$ cat src/rtl/wtg_bpu_pkg.sv
// Shared WTG definitions: opcode encodings and BHT counter constants.
package wtg_bpu_pkg;

  localparam int unsigned WTG_OP_BIT = 3;

  typedef enum logic [WTG_OP_BIT-1:0] {
    WTG_OP_J32  = 3'd0,
    WTG_OP_J26  = 3'd1,
    WTG_OP_BEQ  = 3'd2,
    WTG_OP_BNE  = 3'd3,
    WTG_OP_BLTZ = 3'd4,
    WTG_OP_JINT = 3'd5,
    WTG_OP_ERET = 3'd6,
    WTG_OP_NOP  = 3'd7
  } wtg_op_e;

  // 2-bit bimodal counter: reset value (weakly not-taken) and upper saturation
  localparam logic [1:0] WTG_CNT_WNT = 2'b01;
  localparam logic [1:0] WTG_CNT_ST  = 2'b11;

endpackage

$ cat src/rtl/wtg_int_ctrl.sv
// Prioritised, nesting interrupt controller for the WTG unit.
// Ports: clk/rst; int_req level requests; ack accepts the highest eligible
// channel (JINT), eret unwinds the highest in-service channel;
// int_pending/int_ch/int_vec describe the eligible/accepted channel.
module wtg_int_ctrl #(
  parameter int unsigned         ADDR_BIT       = 10,
  parameter int unsigned         N_INTS         = 3,
  parameter logic [ADDR_BIT-1:0] INT_VEC_BASE   = ADDR_BIT'(4),
  parameter logic [ADDR_BIT-1:0] INT_VEC_STRIDE = ADDR_BIT'(4),
  localparam int unsigned        CH_BIT         = (N_INTS > 1) ? $clog2(N_INTS) : 1
) (
  input  logic                clk,
  input  logic                rst,
  input  logic [N_INTS-1:0]   int_req,
  input  logic                ack,
  input  logic                eret,
  output logic                int_pending,
  output logic [CH_BIT-1:0]   int_ch,
  output logic [ADDR_BIT-1:0] int_vec
);

  logic [N_INTS-1:0] pending;
  logic [N_INTS-1:0] in_service;
  logic [N_INTS-1:0] elig;
  logic [N_INTS-1:0] ack_mask;
  logic [N_INTS-1:0] svc_clr;
  logic [CH_BIT-1:0] svc_top;
  logic [CH_BIT-1:0] best_ch;
  logic              svc_any;

  // Highest channel currently in service
  always_comb begin
    svc_any = 1'b0;
    svc_top = '0;
    for (int c = 0; c < N_INTS; c++) begin
      if (in_service[c]) begin
        svc_any = 1'b1;
        svc_top = CH_BIT'(c);
      end
    end
  end

  // Eligible channels must outrank the active nesting level; pick the highest
  always_comb begin
    elig    = '0;
    best_ch = '0;
    for (int c = 0; c < N_INTS; c++) begin
      if (pending[c] && (!svc_any || (CH_BIT'(c) > svc_top))) begin
        elig[c] = 1'b1;
        best_ch = CH_BIT'(c);
      end
    end
  end

  assign ack_mask    = ack ? (N_INTS'(1) << best_ch) : '0;
  assign svc_clr     = (eret && svc_any) ? (N_INTS'(1) << svc_top) : '0;
  assign int_pending = |elig;
  assign int_ch      = ack ? best_ch : '0;
  assign int_vec     = INT_VEC_BASE + ADDR_BIT'(best_ch) * INT_VEC_STRIDE;

  // A request arriving in the cycle of its own acceptance stays pending
  always_ff @(posedge clk or posedge rst) begin
    if (rst) begin
      pending    <= '0;
      in_service <= '0;
    end else begin
      pending    <= (pending & ~ack_mask) | int_req;
      in_service <= (in_service | ack_mask) & ~svc_clr;
    end
  end

endmodule

$ cat src/rtl/wtg_bpu.sv
// Where-To-Go unit with bimodal direction predictor, direct-mapped BTB and
// nested interrupt entry. IF side: f_pc -> f_pred_taken/f_pred_target.
// EX side: ex_* resolve -> redirect/redirect_pc and status flags, plus
// table update on the clock edge. int_req feeds the interrupt controller.
module wtg_bpu
  import wtg_bpu_pkg::*;
#(
  parameter int unsigned         ADDR_BIT       = 10,
  parameter int unsigned         DEPTH          = 16,
  parameter int unsigned         N_INTS         = 3,
  parameter logic [ADDR_BIT-1:0] INT_VEC_BASE   = ADDR_BIT'(4),
  parameter logic [ADDR_BIT-1:0] INT_VEC_STRIDE = ADDR_BIT'(4),
  localparam int unsigned        CH_BIT         = (N_INTS > 1) ? $clog2(N_INTS) : 1
) (
  input  logic                  clk,
  input  logic                  rst,
  input  logic [ADDR_BIT-1:0]   f_pc,
  output logic                  f_pred_taken,
  output logic [ADDR_BIT-1:0]   f_pred_target,
  input  logic                  ex_valid,
  input  logic [WTG_OP_BIT-1:0] ex_op,
  input  logic [ADDR_BIT-1:0]   ex_imm,
  input  logic [31:0]           ex_data_x,
  input  logic [31:0]           ex_data_y,
  input  logic [ADDR_BIT-1:0]   ex_pc,
  input  logic                  ex_pred_taken,
  input  logic [ADDR_BIT-1:0]   ex_pred_target,
  input  logic [31:0]           epc,
  input  logic [N_INTS-1:0]     int_req,
  output logic                  redirect,
  output logic [ADDR_BIT-1:0]   redirect_pc,
  output logic                  jumped,
  output logic                  is_branch,
  output logic                  branched,
  output logic                  jinted,
  output logic                  int_pending,
  output logic [CH_BIT-1:0]     int_ch
);

  localparam int unsigned IDX_BIT = $clog2(DEPTH);
  localparam int unsigned TAG_BIT = (ADDR_BIT > IDX_BIT) ? ADDR_BIT - IDX_BIT : 1;

  logic [1:0]          bht        [DEPTH];
  logic [DEPTH-1:0]    btb_valid;
  logic [TAG_BIT-1:0]  btb_tag    [DEPTH];
  logic [ADDR_BIT-1:0] btb_target [DEPTH];

  logic [IDX_BIT-1:0]  f_idx, ex_idx;
  logic [TAG_BIT-1:0]  f_tag, ex_tag;
  logic [ADDR_BIT-1:0] pc_inc, target, int_vec;
  logic [1:0]          cnt_next;
  logic                taken, int_ack, eret, btb_wr;

  assign f_idx  = IDX_BIT'(f_pc);
  assign f_tag  = TAG_BIT'(f_pc >> IDX_BIT);
  assign ex_idx = IDX_BIT'(ex_pc);
  assign ex_tag = TAG_BIT'(ex_pc >> IDX_BIT);
  assign pc_inc = ex_pc + ADDR_BIT'(1);

  // Fetch lookup; reads pre-update contents, no bypass from EX
  assign f_pred_taken  = btb_valid[f_idx] && (btb_tag[f_idx] == f_tag) && bht[f_idx][1];
  assign f_pred_target = f_pred_taken ? btb_target[f_idx] : f_pc + ADDR_BIT'(1);

  wtg_int_ctrl #(
    .ADDR_BIT      (ADDR_BIT),
    .N_INTS        (N_INTS),
    .INT_VEC_BASE  (INT_VEC_BASE),
    .INT_VEC_STRIDE(INT_VEC_STRIDE)
  ) u_int_ctrl (
    .clk        (clk),
    .rst        (rst),
    .int_req    (int_req),
    .ack        (int_ack),
    .eret       (eret),
    .int_pending(int_pending),
    .int_ch     (int_ch),
    .int_vec    (int_vec)
  );

  // EX resolution; JINT with nothing eligible degrades to a NOP
  always_comb begin
    taken     = 1'b0;
    target    = pc_inc;
    jumped    = 1'b0;
    is_branch = 1'b0;
    jinted    = 1'b0;
    int_ack   = 1'b0;
    eret      = 1'b0;
    if (ex_valid) begin
      case (ex_op)
        WTG_OP_J32: begin
          taken  = 1'b1;
          target = ex_data_x[ADDR_BIT+1:2];
          jumped = 1'b1;
        end
        WTG_OP_J26: begin
          taken  = 1'b1;
          target = ex_imm;
          jumped = 1'b1;
        end
        WTG_OP_BEQ, WTG_OP_BNE, WTG_OP_BLTZ: begin
          is_branch = 1'b1;
          target    = pc_inc + ex_imm;
          if (ex_op == WTG_OP_BEQ)      taken = (ex_data_x == ex_data_y);
          else if (ex_op == WTG_OP_BNE) taken = (ex_data_x != ex_data_y);
          else                          taken = ex_data_x[31];
        end
        WTG_OP_JINT: begin
          if (int_pending) begin
            taken   = 1'b1;
            target  = int_vec;
            jinted  = 1'b1;
            int_ack = 1'b1;
          end
        end
        WTG_OP_ERET: begin
          taken  = 1'b1;
          target = epc[ADDR_BIT+1:2];
          jinted = 1'b1;
          eret   = 1'b1;
        end
        default: ;
      endcase
    end
  end

  assign branched    = is_branch && taken;
  assign redirect_pc = taken ? target : pc_inc;
  assign redirect    = ex_valid &&
                       ((redirect_pc != ex_pred_target) || (taken != ex_pred_taken));
  assign btb_wr      = branched || (ex_valid && (ex_op == WTG_OP_J26));

  // Saturating counter step for the resolving branch
  always_comb begin
    cnt_next = bht[ex_idx];
    if (branched) begin
      if (bht[ex_idx] != WTG_CNT_ST) cnt_next = bht[ex_idx] + 2'd1;
    end else begin
      if (bht[ex_idx] != 2'b00) cnt_next = bht[ex_idx] - 2'd1;
    end
  end

  // Counters and valid bits carry reset state
  always_ff @(posedge clk or posedge rst) begin
    if (rst) begin
      for (int unsigned i = 0; i < DEPTH; i++) bht[IDX_BIT'(i)] <= WTG_CNT_WNT;
      btb_valid <= '0;
    end else begin
      if (is_branch) bht[ex_idx] <= cnt_next;
      if (btb_wr)    btb_valid[ex_idx] <= 1'b1;
    end
  end

  // Tag/target payload is qualified by btb_valid, so it needs no reset
  always_ff @(posedge clk) begin
    if (btb_wr) begin
      btb_tag[ex_idx]    <= ex_tag;
      btb_target[ex_idx] <= target;
    end
  end

endmodule
$ cat config.mk
export PLATFORM = ihp-sg13g2
export DESIGN_NAME = wtg_bpu
export DESIGN_NICKNAME = d
export VERILOG_FILES = /design/src/rtl/wtg_bpu_pkg.sv /design/src/rtl/wtg_int_ctrl.sv /design/src/rtl/wtg_bpu.sv
export SDC_FILE = /design/constraint.sdc
export NUM_CORES = 1
export LEC_CHECK = 0
export ABC_AREA = 0
export BUFFER_PORTS_ARGS = -buffer_cell sg13g2_buf_2
export CAP_MARGIN = 10
export CORE_ASPECT_RATIO = 0.6
export CORE_MARGIN = 25
export CORE_UTILIZATION = 45
export CTS_CLUSTER_DIAMETER = 100
export DETAILED_ROUTE_END_ITERATION = 10
export PLACE_DENSITY_LB_ADDON = 0.25
export SLEW_MARGIN = 20
export SYNTH_ARGS = -nofsm -noshare
export SYNTH_HDL_FRONTEND = slang
export SYNTH_SLANG_ARGS = --single-unit
$ cat constraint.sdc
create_clock -name clk -period 3.6 [get_ports clk]
set_input_delay 0.72 -clock clk [delete_from_list [all_inputs] [get_ports clk]]
set_output_delay 0.72 -clock clk [all_outputs]
set_load 0.01 [all_outputs]
==> flow_summary.json, run 1 <==
{
  "critPathLaunchType": "input pin",
  "tightest_slew_ns": 0.537,
  "max_cap_violations": 0,
  "final_cell_mix": "dfrbpq_1 (310), tiehi (256), buf_1 (218)",
  "final.setup.tns_ns": 0,
  "rows": 53,
  "grt_pass1_wl_um": 104000,
  "critPathMaxStageDelay_ns": 0.21,
  "clkTransAtPathRegs_ns": 0.02,
  "fin_skew_ns": 0.00454,
  "first_pass_iters": 4,
  "path_cells": "buf_4 > nand4_1 > buf_2 > buf_1 > o21ai_1 > o21ai_1 > o21ai_1 > nand3_1 > buf_4 > a221oi_1 > buf_2 > nand3b_1 > and4_1 > nor3_2 > mux2_1 > a21oi_1 > buf_2",
  "drive_above_1_share_pct": 13.3,
  "dieWidth_um": 390,
  "viasPerCell": 6.17,
  "hold_path_class": "register to register",
  "mostFrequentLayoutCell": "dfrbpq_1",
  "slew_headroom_pct": 78.6,
  "layout.nets": 2240,
  "synthCells": 1548,
  "setup_viol": 0,
  "metal2_usage_pct": 19.4,
  "clk_latency_ns": 0.27,
  "area_growth_pct": 19.4,
  "fin_crit_sh_pct": 98.3,
  "core_mm2": 0.0680,
  "ios": 175,
  "grt_pass1_vias": 13800,
  "powerDensity_mw_per_mm2": 271,
  "worstPathMaxFanout": 7,
  "drt_iter0_drc": 725,
  "die-area_mm2": 0.0990,
  "p_leak_nw": 2170,
  "drv_slew": 0,
  "required_ns": 2.88,
  "grtUsageTotal_pct": 9.04,
  "setup_slack_ns": 0.0617,
  "drv_fanout": 0,
  "fmax_ghz": 0.283,
  "synth-seq-cells": 310,
  "grt-ovfl-total": 0,
  "ir_worst_vdd_mv": 6.31,
  "antenna_found_initial": 0,
  "fin_crit_ns": 3.54,
  "drc": 0,
  "io_buffer_count": 152,
  "synth_top_flop_cell": "dfrbpq_1",
  "avgSynthCellArea_um2": 20.2,
  "vias": 12900,
  "cp_slowest_cell": "nand4_1",
  "hpwlAfterDp_um": 56000,
  "yosysSeqAreaShare_pct": 48.7,
  "grt_busiest_layer": "Metal2",
  "ant_nets": 0,
  "layout.cells.non_filler": 2094,
  "htreeDepth": 3,
  "fp.dieH_um": 254,
  "clock-sinks": 310,
  "synth.distinct_cells": 34,
  "cts_buffers": 48,
  "grt_max_degree": 9,
  "crit_arrival_ns": 2.82,
  "cts_root_buf": "buf_16",
  "antenna_cells": 0,
  "cts_tree": "done",
  "hold_buffers": 0,
  "status": "complete, no violations",
  "use_metal3_pct": 16.7,
  "gp_congestion": 0.485,
  "synth_area_mm2": 0.0312,
  "critPathKind": "input pin to output pin",
  "taps": 0,
  "critPathCaptureType": "output pin",
  "start_util_pct": 45.9,
  "fillers": 3580,
  "grt_util_metal4_pct": 0.135,
  "final-hold-violation-count": 0,
  "wl_um": 70200,
  "whs_ns": 0.278,
  "routedWlPerCell_um": 33.5,
  "total_power_w": 0.0101,
  "place_inst": 2011,
  "clock_path_buffers": 3,
  "yosys_warnings": 1,
  "dp_slack_ns": -0.0296
}
## logic make-up (layout without fill, tap and decap cells)
group	after synthesis	in the layout	share of synthesized area, %
AND/OR/NAND/NOR	405	405	11.2
XOR/XNOR	73	73	3.40
AO/OA/AOI/OAI	242	242	7.67
other	1	256	0.0233
flip-flops	310	310	48.7
buffers and inverters	230	521	6.61
multiplexers	287	287	22.4
## flip-flops by register name, summed over array words and instances (netlist names)
| register | cells |
|---|---|
| btb_tag | 96 |
| bht | 32 |
| u_int_ctrl.pending | 3 |
| btb_valid | 16 |
| btb_target | 160 |
| u_int_ctrl.in_service | 3 |
## power by group
part | total [W] | switching [W] | internal, W
combinational | 0.00128 | 0.000598 | 0.000677
clock | 0.00301 | 0.00103 | 0.00198
sequential | 0.00579 | 0.000231 | 0.00556
total | 0.0101 | 0.00186 | 0.00822
## metrics by stage
stage	area (µm²)	utilization [%]
after floorplan	33000	-
after global placement	34500	50.8
after detailed placement	34500	50.8
after CTS	36800	54.1
after global routing	37200	54.8
final	37200	54.8
## path summary, 6_finish.rpt
check | start | to | slack, ns | cells past startpoint
worst min register to register | btb_valid[12] | btb_valid[12] | 0.28 | 1
worst max-delay path | ex_pc[0] | redirect | 0.06 | 17
worst min-delay path | btb_valid[12] | btb_valid[12] | 0.28 | 1
max in group asynchronous | rst | btb_valid[8] | 2.06 | 5
min in group asynchronous | rst | u_int_ctrl.in_service[1] | 0.79 | 2
worst max register to register | u_int_ctrl.in_service[0] | btb_target[13][1] | 0.61 | 12
## Yosys cell counts (27+ instances only)
master | number | area (µm²)
dfrbpq_1 | 310 | 15200
inv_1 | 48 | 261
nand2b_1 | 31 | 281
buf_1 | 103 | 748
mux2_1 | 198 | 3590
a21oi_1 | 29 | 263
mux4_1 | 89 | 3390
buf_2 | 42 | 381
nand2_1 | 139 | 1010
o21ai_1 | 152 | 1380
xor2_1 | 43 | 624
nand3_1 | 61 | 553
buf_4 | 27 | 392
a22oi_1 | 30 | 325
xnor2_1 | 30 | 435
nor2_1 | 57 | 414
## timing repair
item	4_1_cts	5_1_grt
endpoints found under the hold margin	0	0
setup buffers	4	29
resized for setup	1	43
pin swaps	3	36
setup endpoints to repair	1	6
## layout make-up
class / instances / area (µm²) / share of cell area [%]
tie cells: 256 / 1860 / 4.99
clock inverters: 1 / 7.26 / 0.0195
clock buffers: 49 / 2220 / 5.97
inverters: 48 / 263 / 0.707
multi-input cells: 1007 / 14100 / 37.7
repair buffers: 423 / 3640 / 9.79
flip-flops and latches: 310 / 15200 / 40.8
## worst max-delay path: cells and delay by family
kind,cells,cell delay [ns]
mux,1,0.19
compound gates,5,0.49
simple gates,5,0.72
buf+inv,6,0.69
## metal layers
metal	part of all wire [%]	wire length [µm]	vias up
Metal3	50	35000	205
Metal5	0.25	173	-
Metal2	48	33800	6067
Metal4	1.8	1260	6
Metal1	-	-	6644
Power figures use the tool's default switching activity.
==> inputs of run 2 (changes only) <==
Settings changed: BUFFER_PORTS_ARGS -buffer_cell sg13g2_buf_2 to -buffer_cell sg13g2_buf_4.
==> flow_summary.json, run 2 (synthesized netlist as in run 1, its figures left out) <==
{
  "largest_register_ffs": 160,
  "fmax_ghz": 0.284,
  "critPathKind": "input pin to output pin",
  "clock-sinks": 310,
  "crit_arrival_ns": 2.80,
  "drc": 0,
  "cts_root_buf": "buf_16",
  "r2r_end": "btb_target[12][6]",
  "grt_busiest_layer": "Metal2",
  "layout.nets": 2210,
  "vias": 12700,
  "layout.area.seq_mm2": 0.0152,
  "max_cap_violations": 0,
  "ios": 175,
  "wl_um": 69100,
  "worstPathMaxFanout": 7,
  "critPathLaunchType": "input pin",
  "fin_crit_ns": 3.52,
  "grt_setup_unrepaired": "yes",
  "grtUsageTotal_pct": 8.89,
  "final_cell_mix": "dfrbpq_1 (310), tiehi (256), mux2_1 (198)",
  "grt-ovfl-total": 0,
  "hold_depth": 2,
  "core_mm2": 0.0680,
  "start_util_pct": 45.9,
  "fin_crit_sh_pct": 97.8,
  "gp_congestion": 0.470,
  "viasPerCell": 6.15,
  "reg2reg_from": "u_int_ctrl.in_service[0]",
  "io_buffer_count": 152,
  "crit_start": "ex_pc[1]",
  "ant_nets": 0,
  "required_ns": 2.88,
  "rows": 53,
  "drv_fanout": 0,
  "path_cells": "buf_4 > and4_2 > buf_2 > buf_2 > nor2_1 > a221oi_1 > nand3b_1 > nor3_1 > a221oi_1 > buf_1 > o21ai_1 > a21oi_1 > nor3_2 > mux2_1 > a21oi_1 > buf_4",
  "whs_ns": 0.282,
  "dieWidth_um": 390,
  "fp.dieH_um": 254,
  "antenna_cells": 0,
  "r2r_slack_ns": 0.78,
  "tightest_slew_ns": 0.420,
  "drv_slew": 0,
  "grt_util_metal4_pct": 0,
  "holdPathEnd": "btb_tag[2][4]",
  "crit_buf_inv": 5,
  "metal2_usage_pct": 18.8,
  "use_metal3_pct": 16.8,
  "drive_above_1_share_pct": 12.7,
  "clk_latency_ns": 0.27,
  "routedWlPerCell_um": 33.5,
  "final-hold-violation-count": 0,
  "cp_slowest_cell": "and4_2",
  "hpwlAfterDp_um": 55900,
  "clkTransAtPathRegs_ns": 0.02,
  "fin_skew_ns": 0.00417,
  "rr_worst_depth": 13,
  "fillers": 3554,
  "hold_path_class": "register to register",
  "antenna_found_initial": 0,
  "setup_viol": 0,
  "setup_slack_ns": 0.0795,
  "ir_worst_vdd_mv": 9.94,
  "first_pass_iters": 4,
  "grt_pass1_wl_um": 102000,
  "status": "complete, no violations",
  "min-delay-start": "btb_tag[2][4]",
  "cpLargestDelayFamily": "simple AND/OR/NAND/NOR gates",
  "largestRegisters": "btb_target: 160 flops, btb_tag: 96 flops, bht: 32 flops",
  "htreeDepth": 3,
  "die-area_mm2": 0.0990,
  "area_growth_pct": 20.7,
  "cts_tree": "done",
  "dp_slack_ns": -0.000260,
  "critPathMaxStageDelay_ns": 0.23,
  "multiInputGateArea_mm2": 0.0140,
  "final.setup.tns_ns": 0,
  "cts_buffers": 48,
  "taps": 0,
  "critPathCaptureType": "output pin",
  "drt_iter0_drc": 572,
  "mostFrequentLayoutCell": "dfrbpq_1",
  "slew_headroom_pct": 83.2,
  "p_leak_nw": 2160,
  "regMostFlops": "btb_target",
  "clock_path_buffers": 3,
  "grt_pass1_vias": 13700,
  "powerDensity_mw_per_mm2": 268,
  "grt_max_degree": 9
}
==> run 2: timing repair <==
item / in CTS / in global routing
pin swaps: 0 / 9
endpoints found under the setup margin: 1 / 8
endpoints found under the hold margin: 0 / 0
hold buffers: 0 / 0
gates cloned: 0 / 0
setup buffers: 0 / 7
gates resized for setup: 1 / 10
==> run 2: per-layer routing <==
layer	part of all wire (%)	vias up	wire, µm
Metal2	48	5877	33000
Metal1	-	6589	-
Metal4	1.2	5	812
Metal3	51	217	35200
Metal5	0.12	-	81
==> run 2: worst max path at each step <==
stage | to | depth (start not counted)
CTS | redirect | 16
global route | redirect | 17
detailed placement | redirect | 16
global placement | redirect | 16
floorplan | f_pred_target[3] | 11
finish | redirect | 16
==> run 2: cell type report <==
class                           instances  area share, %
Clock inverter                          1         0.0193
Tie cell                              256           4.93
Multi-Input combinational cell       1007           37.1
Sequential cell                       310           40.3
Timing Repair Buffer                  393           11.0
Clock buffer                           49           5.90
Inverter                               48          0.694
==> run 2: through the flow <==
| stage | std cells | total power (W) | cell area, µm² | utilization, % |
|---|---|---|---|---|
| final | 2064 | 0.0101 | 37700 | 55.4 |
| after global routing | 2064 | 0.0104 | 37700 | 55.4 |
| after CTS | 2057 | 0.0101 | 37600 | 55.3 |
| after detailed placement | 2007 | 0.00709 | 35300 | 52.0 |
| after global placement | 2007 | 0.00704 | 35300 | 52.0 |
| after floorplan | 1803 | 0.00667 | 33000 | - |
==> run 2: tightest hold or removal path: cells and delay by family, from the launching register on <==
family / cells / cell delay, ns
compound gates: 1 / 0.04
flops: 1 / 0.17
simple gates: 1 / 0.04
==> run 2: report_power, final <==
| group | switching (W) | internal (W) |
|---|---|---|
| combinational | 0.000577 | 0.000705 |
| clock | 0.00104 | 0.00198 |
| sequential | 0.000233 | 0.00556 |
